The PDK used here is IHP SG13G2 with a modified .lib file: the timing, capacitance and power values were changed, while the .lef, .gds and wire RC files are unchanged. All results below are for the modified .lib, and differ from what the original PDK gives.

File: src/rtl/freq_period_meter.sv
// freq_period_meter
// Measures the period and high time of an asynchronous square wave in clk
// cycles. The input is synchronised (SYNC_STAGES >= 2 flops plus one delay
// flop for edge detection), then a three-state FSM counts cycles between
// rising edges. Each closed period gives a one-cycle valid pulse; a period
// that would not fit in WIDTH bits raises a sticky overflow flag and re-arms.
module freq_period_meter #(
    parameter int unsigned WIDTH       = 16,
    parameter int unsigned SYNC_STAGES = 2
) (
    input  logic             clk,
    input  logic             reset,
    input  logic             frequency,
    input  logic             enable,
    output logic [WIDTH-1:0] period,
    output logic [WIDTH-1:0] high_time,
    output logic             valid,
    output logic             overflow
);

    typedef enum logic [1:0] {
        IDLE,
        ARM,
        MEASURE
    } state_t;

    localparam logic [WIDTH-1:0] CNT_MAX = '1;
    localparam logic [WIDTH-1:0] CNT_ONE = {{(WIDTH-1){1'b0}}, 1'b1};

    state_t                 state;
    state_t                 state_next;

    logic [SYNC_STAGES-1:0] sync;
    logic                   s;
    logic                   s_d;
    logic                   rise;
    logic                   fall;

    logic [WIDTH-1:0]       cnt;
    logic [WIDTH-1:0]       cnt_next;
    logic [WIDTH-1:0]       ht;
    logic [WIDTH-1:0]       ht_next;
    logic [WIDTH-1:0]       period_next;
    logic [WIDTH-1:0]       high_time_next;
    logic                   valid_next;
    logic                   overflow_next;

    assign s    = sync[SYNC_STAGES-1];
    assign rise = s & ~s_d;
    assign fall = ~s & s_d;

    // Synchroniser chain for the asynchronous input, plus one delay flop for edge detection
    always_ff @(posedge clk or negedge reset) begin
        if (!reset) begin
            sync <= '0;
            s_d  <= 1'b0;
        end else begin
            sync <= {sync[SYNC_STAGES-2:0], frequency};
            s_d  <= s;
        end
    end

    // FSM state register
    always_ff @(posedge clk or negedge reset) begin
        if (!reset) begin
            state <= IDLE;
        end else begin
            state <= state_next;
        end
    end

    // Next-state and datapath update; a rise coinciding with a full counter closes the period
    always_comb begin
        state_next     = state;
        cnt_next       = cnt;
        ht_next        = ht;
        period_next    = period;
        high_time_next = high_time;
        valid_next     = 1'b0;
        overflow_next  = overflow;

        if (!enable) begin
            state_next = IDLE;
            cnt_next   = '0;
        end else begin
            case (state)
                IDLE: begin
                    cnt_next   = '0;
                    state_next = ARM;
                end
                ARM: begin
                    if (rise) begin
                        cnt_next   = CNT_ONE;
                        state_next = MEASURE;
                    end
                end
                MEASURE: begin
                    cnt_next = cnt + CNT_ONE;
                    if (fall) begin
                        ht_next = cnt;
                    end
                    if (rise) begin
                        period_next    = cnt;
                        high_time_next = ht;
                        valid_next     = 1'b1;
                        overflow_next  = 1'b0;
                        cnt_next       = CNT_ONE;
                    end else if (cnt == CNT_MAX) begin
                        overflow_next = 1'b1;
                        cnt_next      = '0;
                        state_next    = ARM;
                    end
                end
                default: begin
                    cnt_next   = '0;
                    state_next = IDLE;
                end
            endcase
        end
    end

    // Counter, high-time shadow and registered outputs
    always_ff @(posedge clk or negedge reset) begin
        if (!reset) begin
            cnt       <= '0;
            ht        <= '0;
            period    <= '0;
            high_time <= '0;
            valid     <= 1'b0;
            overflow  <= 1'b0;
        end else begin
            cnt       <= cnt_next;
            ht        <= ht_next;
            period    <= period_next;
            high_time <= high_time_next;
            valid     <= valid_next;
            overflow  <= overflow_next;
        end
    end

endmodule

File: config.mk
export PLATFORM = ihp-sg13g2
export DESIGN_NAME = freq_period_meter
export DESIGN_NICKNAME = d
export VERILOG_FILES = /design/src/rtl/freq_period_meter.sv
export SDC_FILE = /design/constraint.sdc
export NUM_CORES = 1
export LEC_CHECK = 0
export BUFFER_PORTS_ARGS = -buffer_cell sg13g2_buf_2
export CORE_UTILIZATION = 49
export CTS_BUF_LIST = sg13g2_buf_8
export DETAILED_ROUTE_END_ITERATION = 16
export GPL_ROUTABILITY_DRIVEN = 0
export LIB_FILES = /design/modified/sg13g2_stdcell_typ_1p20V_25C.lib
export PLACE_DENSITY = 0.82
export SYNTH_ARGS = -nofsm -noshare
export SYNTH_HDL_FRONTEND = slang
export SYNTH_SLANG_ARGS = --single-unit
File: constraint.sdc
create_clock -name clk -period 0.93 [get_ports clk]
set_input_delay 0.093 -clock clk [delete_from_list [all_inputs] [get_ports clk]]
set_output_delay 0.093 -clock clk [all_outputs]
set_load 0.05 [all_outputs]
File: ihp-sg13g2_excerpts/config.mk
# Some lines of ihp-sg13g2/config.mk
# A value set with ?= is a default, which the design's own settings replace.
export DONT_USE_CELLS += \
sg13g2_lgcp_1 \
sg13g2_sighold \
sg13g2_slgcp_1 \
sg13g2_dfrbp_2
export CORE_MARGIN ?= 17.5
export PLACE_DENSITY ?= 0.65
export MIN_ROUTING_LAYER    ?= Metal2
export MAX_ROUTING_LAYER    ?= Metal5
File: ihp-sg13g2_excerpts/tech.lef
# Some lines of ihp-sg13g2/lef/sg13g2_tech.lef
LAYER Metal2
  TYPE ROUTING ;
  DIRECTION VERTICAL ;
  PITCH 0.48 ;
  WIDTH 0.20 ;
END Metal2
LAYER Metal3
  TYPE ROUTING ;
  DIRECTION HORIZONTAL ;
  PITCH 0.42 ;
  WIDTH 0.20 ;
END Metal3
LAYER Metal4
  TYPE ROUTING ;
  DIRECTION VERTICAL ;
  PITCH 0.48 ;
  WIDTH 0.20 ;
END Metal4
LAYER Metal5
  TYPE ROUTING ;
  DIRECTION HORIZONTAL ;
  PITCH 0.42 ;
  WIDTH 0.20 ;
END Metal5
# Some lines of ihp-sg13g2/lef/sg13g2_stdcell.lef
SITE CoreSite
  CLASS CORE ;
  SIZE 0.48 BY 3.78 ;
END CoreSite
File: ihp-sg13g2_excerpts/setRC.tcl
# Some lines of ihp-sg13g2/setRC.tcl
# Resistance in kohm and capacitance in pF, per um of wire. Final timing uses extracted values instead.
set_layer_rc -layer Metal2 -resistance 2.53519E-03 -capacitance 1.69121E-04
set_layer_rc -layer Metal3 -resistance 1.54329E-03 -capacitance 1.82832E-04
set_layer_rc -layer Metal4 -resistance 6.31424E-04 -capacitance 1.66454E-04
set_layer_rc -layer Metal5 -resistance 6.84051E-04 -capacitance 8.57431E-05
set_wire_rc -signal -resistance 2.07259E-03 -capacitance 1.73072E-04
set_wire_rc -clock -resistance 2.48603E-03 -capacitance 1.44812E-04
File: ihp-sg13g2_excerpts/modified/cells.lib
/* modified .lib: these are not the original PDK's values */
/* Excerpt of the modified library that the flow read. Cells: for some kinds of gate, the type with
   the most total area after synthesis of the first run. Some cells of the worst setup path after
   synthesis of the first run are included. Some of that path's arcs have their delay table, with
   only the index points near the path's slews and loads. Where several tables fit an arc's edges,
   the slowest sets its delay; tables that set no delay on this path are left out. Further tables
   are examples, with their first few index points only. Everything else is left out. */
/* /design/modified/sg13g2_stdcell_typ_1p20V_25C.lib (modified) */
library (sg13g2_stdcell_typ_1p20V_25C) {
  delay_model : table_lookup;
  capacitive_load_unit (1,pf);
  leakage_power_unit : "1pW";
  time_unit : "1ns";
  voltage_unit : "1V";
  input_threshold_pct_fall : 50;
  input_threshold_pct_rise : 50;
  nom_voltage : 1.2;
  output_threshold_pct_fall : 50;
  output_threshold_pct_rise : 50;
  slew_lower_threshold_pct_fall : 20;
  slew_lower_threshold_pct_rise : 20;
  slew_upper_threshold_pct_fall : 80;
  slew_upper_threshold_pct_rise : 80;
  power_lut_template (POWER_7x7ds1) {
    variable_1 : input_transition_time;
    variable_2 : total_output_net_capacitance;
  }
  lu_table_template (TIMING_DELAY_7x7ds1) {
    variable_1 : input_net_transition;
    variable_2 : total_output_net_capacitance;
  }
  power_lut_template (passive_POWER_7x1ds1) {
    variable_1 : input_transition_time;
  }
  cell (sg13g2_a21o_1) {
    area : 12.7008;
    cell_leakage_power : 254.857;
    pin (X) {
      direction : "output";
      function : "((A1*A2)+B1)";
      timing () {
        related_pin : "A1";
        timing_sense : positive_unate;
        timing_type : combinational;
        cell_rise (TIMING_DELAY_7x7ds1) {
          index_1 ("0.0186, 0.0966, 0.174");
          index_2 ("0.001, 0.0234, 0.039");
          values ( \
            "0.0912686, 0.17115, 0.220884", \
            "0.131807, 0.211829, 0.26154", \
            "0.160536, 0.241827, 0.291576" \
          );
        }
      }
    }
    pin (A1) {
      direction : "input";
      capacitance : 0.00345133;
    }
    pin (A2) {
      direction : "input";
      capacitance : 0.00356532;
    }
    pin (B1) {
      direction : "input";
      capacitance : 0.00334217;
    }
  }
  cell (sg13g2_and2_1) {
    area : 9.072;
    cell_leakage_power : 282.101;
    pin (X) {
      direction : "output";
      function : "(A*B)";
      timing () {
        related_pin : "A";
        timing_sense : positive_unate;
        timing_type : combinational;
        cell_rise (TIMING_DELAY_7x7ds1) {
          index_1 ("0.0186, 0.0966, 0.174");
          index_2 ("0.001, 0.0234");
          values ( \
            "0.0556899, 0.113469", \
            "0.0827292, 0.141326", \
            "0.100473, 0.159764" \
          );
        }
      }
    }
    pin (A) {
      direction : "input";
      capacitance : 0.0033816;
    }
    pin (B) {
      direction : "input";
      capacitance : 0.00337304;
    }
  }
  cell (sg13g2_buf_1) {
    area : 7.2576;
    pin (X) {
      direction : "output";
      function : "A";
      timing () {
        related_pin : "A";
        timing_sense : positive_unate;
        timing_type : combinational;
        cell_fall (TIMING_DELAY_7x7ds1) {
          index_1 ("0.0186, 0.0966");
          index_2 ("0.001, 0.0234, 0.039");
          values ( \
            "0.0374158, 0.0766026, 0.10137", \
            "0.0606917, 0.100917, 0.12573" \
          );
        }
      }
    }
    pin (A) {
      direction : "input";
      capacitance : 0.00205968;
    }
  }
  cell (sg13g2_buf_2) {
    area : 9.072;
    cell_leakage_power : 261.425;
    pin (X) {
      direction : "output";
      function : "A";
    }
    pin (A) {
      direction : "input";
      capacitance : 0.00238353;
    }
  }
  cell (sg13g2_dfrbpq_1) {
    area : 48.9888;
    cell_leakage_power : 633.04;
    pin (Q) {
      direction : "output";
      function : "IQ";
      timing () {
        related_pin : "CLK";
        timing_sense : non_unate;
        timing_type : rising_edge;
        cell_fall (TIMING_DELAY_7x7ds1) {
          index_1 ("0.0186, 0.0966, 0.174");
          index_2 ("0.001, 0.0234");
          values ( \
            "0.115714, 0.156838", \
            "0.143921, 0.18514", \
            "0.162883, 0.20408" \
          );
        }
      }
    }
    pin (CLK) {
      direction : "input";
      capacitance : 0.00324053;
      internal_power () {
        rise_power (passive_POWER_7x1ds1) {
          index_1 ("0.0186, 0.0966");
          values ( \
            "0.0134771, 0.0130058" \
          );
        }
      }
    }
    pin (D) {
      direction : "input";
      capacitance : 0.00166096;
    }
    pin (RESET_B) {
      direction : "input";
      capacitance : 0.00595139;
    }
    ff (IQ,IQN) {
      clear : "RESET_B'";
      clocked_on : "CLK";
      next_state : "D";
    }
  }
  cell (sg13g2_inv_1) {
    area : 5.4432;
    cell_leakage_power : 149.318;
    pin (Y) {
      direction : "output";
      function : "!(A)";
      timing () {
        related_pin : "A";
        timing_sense : negative_unate;
        timing_type : combinational;
        cell_rise (TIMING_DELAY_7x7ds1) {
          index_1 ("0.0186, 0.0966, 0.174");
          index_2 ("0.001, 0.0234");
          values ( \
            "0.01748, 0.0721624", \
            "0.0338584, 0.108272", \
            "0.0420404, 0.136876" \
          );
        }
      }
    }
    pin (A) {
      direction : "input";
      capacitance : 0.00275275;
    }
  }
  cell (sg13g2_mux2_1) {
    area : 18.144;
    cell_leakage_power : 325.167;
    pin (X) {
      direction : "output";
      function : "(!S*A0)+(S*A1)";
      internal_power () {
        related_pin : "S";
        rise_power (POWER_7x7ds1) {
          index_1 ("0.0186, 0.0966, 0.174");
          index_2 ("0.001, 0.0234, 0.039");
          values ( \
            "0.0103475, 0.0107814, 0.0108128", \
            "0.0102434, 0.0106553, 0.0107218", \
            "0.0102078, 0.010539, 0.0106092" \
          );
        }
      }
    }
    pin (A0) {
      direction : "input";
      capacitance : 0.00322544;
    }
    pin (A1) {
      direction : "input";
      capacitance : 0.00334615;
    }
    pin (S) {
      direction : "input";
      capacitance : 0.00585836;
    }
  }
  cell (sg13g2_mux2_2) {
    area : 19.9584;
    pin (X) {
      direction : "output";
      function : "(!S*A0)+(S*A1)";
      timing () {
        related_pin : "S";
        timing_sense : negative_unate;
        timing_type : combinational;
        when : "(A0 * !A1)";
        cell_fall (TIMING_DELAY_7x7ds1) {
          index_1 ("0.0186, 0.0966");
          index_2 ("0.001, 0.0468, 0.078");
          values ( \
            "0.140765, 0.209928, 0.243399", \
            "0.170119, 0.239503, 0.272803" \
          );
        }
      }
    }
    pin (A0) {
      direction : "input";
      capacitance : 0.00321561;
    }
    pin (A1) {
      direction : "input";
      capacitance : 0.00333531;
    }
    pin (S) {
      direction : "input";
      capacitance : 0.00584893;
    }
  }
  cell (sg13g2_nand3_1) {
    area : 9.072;
    cell_leakage_power : 238.015;
    pin (Y) {
      direction : "output";
      function : "!(A*B*C)";
    }
    pin (A) {
      direction : "input";
      capacitance : 0.00270698;
    }
    pin (B) {
      direction : "input";
      capacitance : 0.00282892;
    }
    pin (C) {
      direction : "input";
      capacitance : 0.00280042;
    }
  }
  cell (sg13g2_nand3b_1) {
    area : 12.7008;
    pin (Y) {
      direction : "output";
      function : "!(!A_N*B*C)";
      timing () {
        related_pin : "A_N";
        timing_sense : positive_unate;
        timing_type : combinational;
        cell_fall (TIMING_DELAY_7x7ds1) {
          index_1 ("0.0186, 0.0966, 0.174");
          index_2 ("0.001, 0.0234");
          values ( \
            "0.0700563, 0.196932", \
            "0.0990923, 0.225986", \
            "0.116961, 0.243923" \
          );
        }
      }
    }
    pin (A_N) {
      direction : "input";
      capacitance : 0.00208921;
    }
    pin (B) {
      direction : "input";
      capacitance : 0.0027947;
    }
    pin (C) {
      direction : "input";
      capacitance : 0.00281045;
    }
  }
  cell (sg13g2_nor3_1) {
    area : 9.072;
    pin (Y) {
      direction : "output";
      function : "!(A+B+C)";
      timing () {
        related_pin : "C";
        timing_sense : negative_unate;
        timing_type : combinational;
        cell_rise (TIMING_DELAY_7x7ds1) {
          index_1 ("0.0186, 0.0966");
          index_2 ("0.001, 0.0234");
          values ( \
            "0.0362802, 0.168896", \
            "0.0527525, 0.188311" \
          );
        }
      }
    }
    pin (A) {
      direction : "input";
      capacitance : 0.00267977;
    }
    pin (B) {
      direction : "input";
      capacitance : 0.00268981;
    }
    pin (C) {
      direction : "input";
      capacitance : 0.0025799;
    }
  }
  cell (sg13g2_nor4_2) {
    area : 21.7728;
    cell_leakage_power : 265.382;
    pin (Y) {
      direction : "output";
      function : "!(A+B+C+D)";
    }
    pin (A) {
      direction : "input";
      capacitance : 0.0051254;
    }
    pin (B) {
      direction : "input";
      capacitance : 0.00508827;
    }
    pin (C) {
      direction : "input";
      capacitance : 0.00504813;
    }
    pin (D) {
      direction : "input";
      capacitance : 0.00492523;
    }
  }
  cell (sg13g2_o21ai_1) {
    area : 9.072;
    cell_leakage_power : 154.501;
    pin (Y) {
      direction : "output";
      function : "!((A1+A2)*B1)";
      timing () {
        related_pin : "A1";
        timing_sense : negative_unate;
        timing_type : combinational;
        cell_rise (TIMING_DELAY_7x7ds1) {
          index_1 ("0.0186, 0.0966");
          index_2 ("0.001, 0.0234");
          values ( \
            "0.046789, 0.156539", \
            "0.0667438, 0.179222" \
          );
        }
      }
      internal_power () {
        related_pin : "B1";
        rise_power (POWER_7x7ds1) {
          index_1 ("0.0186, 0.0966");
          index_2 ("0.001, 0.0234");
          values ( \
            "0.00276182, 0.00359934", \
            "0.00251171, 0.00321443" \
          );
        }
      }
    }
    pin (A1) {
      direction : "input";
      capacitance : 0.00357384;
    }
    pin (A2) {
      direction : "input";
      capacitance : 0.00354104;
    }
    pin (B1) {
      direction : "input";
      capacitance : 0.00340221;
    }
  }
  cell (sg13g2_or3_1) {
    area : 12.7008;
    cell_leakage_power : 313.342;
    pin (X) {
      direction : "output";
      function : "(A+B+C)";
      timing () {
        related_pin : "A";
        timing_sense : positive_unate;
        timing_type : combinational;
        cell_rise (TIMING_DELAY_7x7ds1) {
          index_1 ("0.0186, 0.0966");
          index_2 ("0.001, 0.0234");
          values ( \
            "0.0380883, 0.0779962", \
            "0.0622108, 0.102351" \
          );
        }
      }
    }
    pin (A) {
      direction : "input";
      capacitance : 0.00332061;
    }
    pin (B) {
      direction : "input";
      capacitance : 0.00323537;
    }
    pin (C) {
      direction : "input";
      capacitance : 0.00307594;
    }
  }
  cell (sg13g2_xnor2_1) {
    area : 14.5152;
    cell_leakage_power : 301.889;
    pin (Y) {
      direction : "output";
      function : "!(A^B)";
      timing () {
        related_pin : "A";
        timing_sense : non_unate;
        timing_type : combinational;
        cell_rise (TIMING_DELAY_7x7ds1) {
          index_1 ("0.0186, 0.0966");
          index_2 ("0.001, 0.0234");
          values ( \
            "0.0386212, 0.132355", \
            "0.0581758, 0.155194" \
          );
        }
      }
    }
    pin (A) {
      direction : "input";
      capacitance : 0.00657749;
    }
    pin (B) {
      direction : "input";
      capacitance : 0.00595332;
    }
  }
}
# results with the modified .lib
* Use of the excerpt's cells after synthesis of the first run
** Instances and area
- dfrbpq_1 :: number 71, total area 3478.2 sq um
- mux2_1 :: number 49, total area 889.1 sq um
- o21ai_1 :: number 11, total area 99.8 sq um
- nand3_1 :: number 10, total area 90.7 sq um
- a21o_1 :: number 7, total area 88.9 sq um
- buf_2 :: number 9, total area 81.6 sq um
- nor4_2 :: number 3, total area 65.3 sq um
- nor3_1 :: number 6, total area 54.4 sq um
- nand3b_1 :: number 4, total area 50.8 sq um
- inv_1 :: number 9, total area 49.0 sq um
- and2_1 :: number 5, total area 45.4 sq um
- mux2_2 :: number 2, total area 39.9 sq um
- buf_1 :: number 4, total area 29.0 sq um
- xnor2_1 :: number 2, total area 29.0 sq um
- or3_1 :: number 1, total area 12.7 sq um
- other types (15) :: number 46, total area 489.8 sq um
- total :: number 239, total area 5593.7 sq um

* Worst setup path after synthesis of the first run, arc by arc
OpenSTA, ideal clock, no wires.
** Launch
- Kind :: register to register
- Launch clock arrival :: 0.0000 ns
** Arcs
- dfrbpq_1 :: pins CLK->Q, edges rise->fall, slew at the input 0.0000 ns, output load 0.0204 pF, cell delay 0.1446 ns
- nand3b_1 :: pins A_N->Y, edges fall->fall, slew at the input 0.0525 ns, output load 0.0020 pF, cell delay 0.0885 ns
- buf_1 :: pins A->X, edges fall->fall, slew at the input 0.0426 ns, output load 0.0231 pF, cell delay 0.0835 ns
- nor3_1 :: pins C->Y, edges fall->rise, slew at the input 0.0561 ns, output load 0.0024 pF, cell delay 0.0527 ns
- buf_2 :: pins A->X, edges rise->rise, slew at the input 0.0502 ns, output load 0.0379 pF, cell delay 0.0910 ns
- buf_2 :: pins A->X, edges rise->rise, slew at the input 0.0619 ns, output load 0.0591 pF, cell delay 0.1170 ns
- mux2_2 :: pins S->X, edges rise->fall, slew at the input 0.0917 ns, output load 0.0017 pF, cell delay 0.1693 ns
** End of the path
- Data arrival time :: 0.7466 ns
- Data required time :: 0.8388 ns
- Setup slack :: 0.0922 ns

# results with the modified .lib
==> results.yml, run 1 <==
yosys:
  ys_types: 30
  synthCells: 239
  syn_avg_cell_area_um2: 23.4
  synthMostInstantiatedCell: "dfrbpq_1"
  ys.flop_type: "dfrbpq_1"
  synth_area_um2: 5590
  yosysTopAreaCell: "dfrbpq_1"
  yosys_register_bits: 71
  yosysWarnings: 1
  synth_common_cells: "dfrbpq_1, mux2_1, o21ai_1, nand3_1"
  ys_top_cells_by_area: "dfrbpq_1, mux2_1, o21ai_1"
  synthesis.nets: 243
  synth_top_area_share_pct: 62.2
  seq_area_frac_synth_pct: 62.2
clock_tree:
  cts_max_level: 4
  clock_path_buffers: 2
  cts_tree: "done"
  cts_root_buffer: "buf_8"
  clock_latency_ns: 0.15
  clock-sinks: 71
  cts_made_buffers: 17
  clk_pin_slew_ns: 0.02
final_layout:
  fill_cells: 528
  nets: 334
  antenna_cells: 0
  syn2layout_area_growth_pct: 18.7
  drive_above_1_share_pct: 22.6
  fin_area_um2: 6640
  finish.utilization_pct: 61.0
drt:
  highest_layer: "Metal4"
  routed_wl_mm: 9.17
  vias_per_cell: 6.27
  ant_nets: 0
  drt-metal2-wl_mm: 4.99
  wl_metal3_mm: 3.92
  wl_per_cell_um: 27.2
  metal4_length_um: 262
  first_pass_iters: 4
  drc: 0
  drtIter0Drc: 109
  num_vias: 2113
floorplan:
  die_y_um: 142
  io_pins: 38
  nWellTaps: 0
  start_util_pct: 51.4
  coreArea_um2: 10900
  fp-row-count: 27
  die_area_um2: 20100
  dieWidth_um: 142
grt:
  antenna_found_initial: 0
  overflow: 0
  grt_start_max_net_pins: 17
  grt_pass1_wl_mm: 14.5
  grt_use_total_pct: 6.62
  grt_pass1_vias: 2182
placed_design:
  portBuffers: 37
  placed_area_um2: 6140
  dpl.hpwl_mm: 6.64
  dp_slack_ns: 0.0512
worst_setup_path:
  reg2reg_slack_ns: 0.07
  worstPathArrival_ns: 0.92
  crit_type: "reg2reg"
  start_kind: "flop"
  r2r_end: "period[4]"
  r2r-start: "s_d"
  worstSetupEndpointType: "flop"
  critical_path.max_fanout: 8
  cp.required_ns: 0.99
  reg2reg_depth: 5
hold_path:
  min_path_cells: 3
  whs_endpoint: "cnt[0]"
  hold_path_class: "in2reg"
  hp-start: "enable"
sta:
  fin_skew_ns: 0.00239
  final_max_slew_viol_count: 0
  final-hold-violation-count: 0
  max_freq_mhz: 1160
  worst_slew_pin_slew_ns: 0.170
  drv_fanout: 1
  setup_slack_ns: 0.0663
  finalCritPeriodShare_pct: 92.9
  finalSetupViolations: 0
  relSlewSlack_pct: 93.2
  fin_crit_ns: 0.864
power:
  seqPwrFrac_pct: 61.5
  p_switching_uw: 992
  p_clk_share_pct: 36.1
  swShare_pct: 12.0
  p_comb_share_pct: 2.3
  peakVddDrop_v: 0.0149
  p_per_area_nw_per_um2: 1250
  cellInternalPower_uw: 7290
  leakage_uw: 0.474
job:
  timing.max_cap.violations: 0
run_status:
  outcome: "complete, but fails checks"
  violations: "fanout limit"
[metrics by stage]
stage | total power [µW] | setup TNS (ns) | hold slack, ns | std cells
floorplan | 5220 | 0 | 0.117 | 239
global placement | 5310 | 0 | 0.139 | 307
detailed placement | 5320 | 0 | 0.138 | 307
CTS | 8310 | 0 | 0.00132 | 333
global route | 8470 | -0.00287 | 0.0927 | 337
finish | 8280 | 0 | 0.0986 | 337
[worst max-delay path, stage by stage, from the launching register on]
cell	delay [ns]
dfrbpq_1	0.13
nand2b_1	0.17
nor2_1	0.10
buf_4	0.11
buf_2	0.11
mux2_1	0.16
[cells in the final DEF (no fill, tap or decap), types with 2 or more instances in the layout]
cell	instances
a22oi_1	3
nor2_1	3
a21o_1	7
and2_1	5
and3_1	2
buf_8	19
nand4_1	6
nand3b_1	4
buf_2	49
xnor2_1	2
nor4_2	3
dfrbpq_1	71
a21oi_1	7
mux2_1	49
nand2_1	7
nor2b_1	5
nor3_1	6
nor4_1	3
mux2_2	2
nand3_1	10
buf_1	36
o21ai_1	11
inv_1	18
[power groups by stage]
stage | registers, µW | logic (µW) | clock network, µW
floorplan | 5150 | 74.9 | 0
global placement | 5130 | 184 | 0
detailed placement | 5130 | 189 | 0
CTS | 5090 | 190 | 3030
global route | 5090 | 212 | 3160
finish | 5100 | 194 | 2990
[kinds of logic (layout without fill, tap and decap cells)]
family                    after synthesis  in the layout  synth area share, %
xor gates and xnor gates                3              3                0.778
and+or+nand+nor                        60             60                 11.0
AOI/OAI and AO/OA                      28             28                 5.09
muxes                                  51             51                 16.6
DFF                                    71             71                 62.2
buffers and inverters                  26            124                 4.38
[worst max path at each step]
stage | from | to | slack [ns]
floorplan | state[0] | ht[9] | 0.09
global placement | enable | high_time[8] | 0.08
detailed placement | cnt[0] | cnt[14] | 0.05
CTS | cnt[0] | overflow | 0.03
global route | cnt[0] | overflow | -0.003
finish | s_d | period[4] | 0.07
[per-layer routing]
metal / up-vias / track usage (%)
Metal3: 59 / 10.0
Metal2: 965 / 17.3
Metal5: - / 0
Metal1: 1089 / -
Metal4: 0 / 0
[area by class of cell]
| class | instances | area [µm²] | area share (%) |
|---|---|---|---|
| multi-input combinational | 142 | 1880 | 28.3 |
| timing repair buffer | 89 | 784 | 11.8 |
| clock buffer | 17 | 401 | 6.04 |
| clock inverter | 9 | 49.0 | 0.738 |
| sequential | 71 | 3480 | 52.4 |
| inverter | 9 | 49.0 | 0.738 |
[sequential cells by signal, indices dropped and copies added, names as in the netlist]
| signal | flops |
|---|---|
| sync | 2 |
| cnt | 16 |
| period | 16 |
| high_time | 16 |
| ht | 16 |
| state | 2 |
| overflow | 1 |
| valid | 1 |
| s_d | 1 |
[timing repair]
| item | 4_1_cts | 5_1_grt |
|---|---|---|
| setup buffers | 0 | 3 |
| endpoints found under the setup margin | 0 | 10 |
| hold buffers | 0 | 1 |
| hold endpoints to repair | 0 | 1 |
| gates resized for setup | 0 | 1 |
Note: power is estimated with default switching activity, not from simulation.
==> run 2: changes to the inputs <==
CORE_UTILIZATION = 58   (was 49)
PLACE_DENSITY = 0.93   (was 0.82)
# results with the modified .lib
==> run 2 against run 1 <==
Effect of this change:
- the run still ends with fanout limit unresolved
- critical path depth unchanged
- global-route usage is 0.66 points higher
- largest power group unchanged
- count of clock-buffer cells in the layout stayed put
- sequential power about the same
- wire length fell by 2.2%
- power decreased by 0.38%
- utilization is 10 points higher
- highest routed layer is now Metal5
- final cell count fell by 1.5%
==> results.yml, run 2 (same netlist as run 1, synthesis figures left out) <==
final_layout:
  fill_cells: 380
  layout_commonest_cell: "dfrbpq_1"
  final_cells: 332
  nets: 329
  drive_above_1_share_pct: 22.0
  mostFrequentLayoutCells: "dfrbpq_1, mux2_1, buf_2, buf_1"
  syn2layout_area_growth_pct: 17.6
  antenna_cells: 0
floorplan:
  die_y_um: 133
  fp-row-count: 25
  nWellTaps: 0
  dieWidth_um: 133
  die_area_um2: 17700
  io_pins: 38
  start_util_pct: 60.5
  coreArea_um2: 9250
grt:
  grt_use_total_pct: 7.28
  antenna_found_initial: 0
  grt_pass1_wl_mm: 14.0
  overflow: 0
  grt_pass1_vias: 2089
  grt_start_max_net_pins: 17
power:
  p_per_area_nw_per_um2: 1250
  leakage_uw: 0.326
  swShare_pct: 11.7
  p_switching_uw: 967
  seqPwrFrac_pct: 61.8
  p_clk_share_pct: 35.9
  p_comb_share_pct: 2.3
  cellInternalPower_uw: 7280
  peakVddDrop_v: 0.00909
clock_tree:
  clk_pin_slew_ns: 0.02
  cts_root_buffer: "buf_8"
  cts_max_level: 4
  clock_latency_ns: 0.14
  cts_tree: "done"
  clock-sinks: 71
  cts_made_buffers: 17
  clock_path_buffers: 2
sta:
  finalCritPeriodShare_pct: 93.9
  relSlewSlack_pct: 92.9
  fin_skew_ns: 0.00272
  final-hold-violation-count: 0
  finalSetupViolations: 0
  final_max_slew_viol_count: 0
  fin_crit_ns: 0.874
  max_freq_mhz: 1140
  holdWs_ns: 0.107
  final.setup.tns_ns: 0
  drv_fanout: 1
  setup_slack_ns: 0.0563
  worst_slew_pin_slew_ns: 0.177
drt:
  num_vias: 2053
  first_pass_iters: 4
  wl_metal3_mm: 3.80
  routed_wl_mm: 8.97
  metal4_length_um: 259
  vias_per_cell: 6.18
  drc: 0
  drt-metal2-wl_mm: 4.88
  drtIter0Drc: 103
  wl_per_cell_um: 27.0
  ant_nets: 0
worst_setup_path:
  worstSetupEndpointType: "flop"
  cp.required_ns: 0.97
  critical_path.max_fanout: 6
  crit_type: "reg2reg"
  start_kind: "flop"
  worstPathArrival_ns: 0.92
run_status:
  violations: "fanout limit"
  outcome: "complete, but fails checks"
placed_design:
  dp_slack_ns: 0.0259
  dpl.hpwl_mm: 6.45
  portBuffers: 37
  dp_cells: 303
job:
  timing.max_cap.violations: 0
hold_path:
  hold_path_class: "in2reg"
-- run 2: final cells by class --
cell class / instances / area [µm²] / area share (%)
inverter: 9 / 49.0 / 0.745
sequential: 71 / 3480 / 52.9
multi-input combinational: 142 / 1880 / 28.5
timing repair buffer: 84 / 726 / 11.0
clock buffer: 17 / 401 / 6.09
clock inverter: 9 / 49.0 / 0.745
-- run 2: layer usage --
layer / vias up / part of all wire (%) / GRT usage, %
Metal1: 1081 / - / -
Metal2: 913 / 54 / 18.5
Metal3: 55 / 42 / 11.3
Metal4: 4 / 2.9 / 0.185
Metal5: - / 0.30 / 0
-- run 2: critical path: stages, from the launching register on --
cell	delay, ns
dfrbpq_1	0.19
nand4_1	0.15
nor4_2	0.10
buf_2	0.08
nand4_1	0.13
a21oi_1	0.13
-- run 2: worst paths after layout --
path / from / end / slack [ns] / cells past startpoint
worst min register to register: sync[0] / sync[1] / 0.14 / 0
worst max register to register: cnt[8] / overflow / 0.06 / 5
min in group asynchronous: reset / valid / 0.17 / 2
worst min-delay path: enable / cnt[0] / 0.11 / 3
max in group asynchronous: reset / high_time[13] / 0.53 / 3
worst max-delay path: cnt[8] / overflow / 0.06 / 5
-- run 2: power groups by stage --
| stage | sequential, µW | combinational (µW) | clock (µW) |
|---|---|---|---|
| 2_1_floorplan | 5150 | 74.9 | 0 |
| 3_3_place_gp | 5130 | 177 | 0 |
| 3_5_place_dp | 5130 | 182 | 0 |
| 4_1_cts | 5090 | 184 | 3000 |
| 5_1_grt | 5100 | 203 | 3110 |
| 6_report | 5100 | 188 | 2960 |
-- run 2: stage by stage --
step           util, %  area (µm²)  power (µW)
3_3_place_gp      65.8        6090        5300
5_1_grt           71.1        6580        8400
4_1_cts           70.7        6540        8280
3_5_place_dp      65.8        6090        5310
6_report          71.1        6580        8250
2_1_floorplan        -        5590        5220
-- run 2: timing repair --
action,in CTS,in global routing
setup buffers,0,2
gates resized for setup,0,2
hold buffers,0,1
endpoints found under the setup margin,0,8
endpoints found under the hold margin,0,1
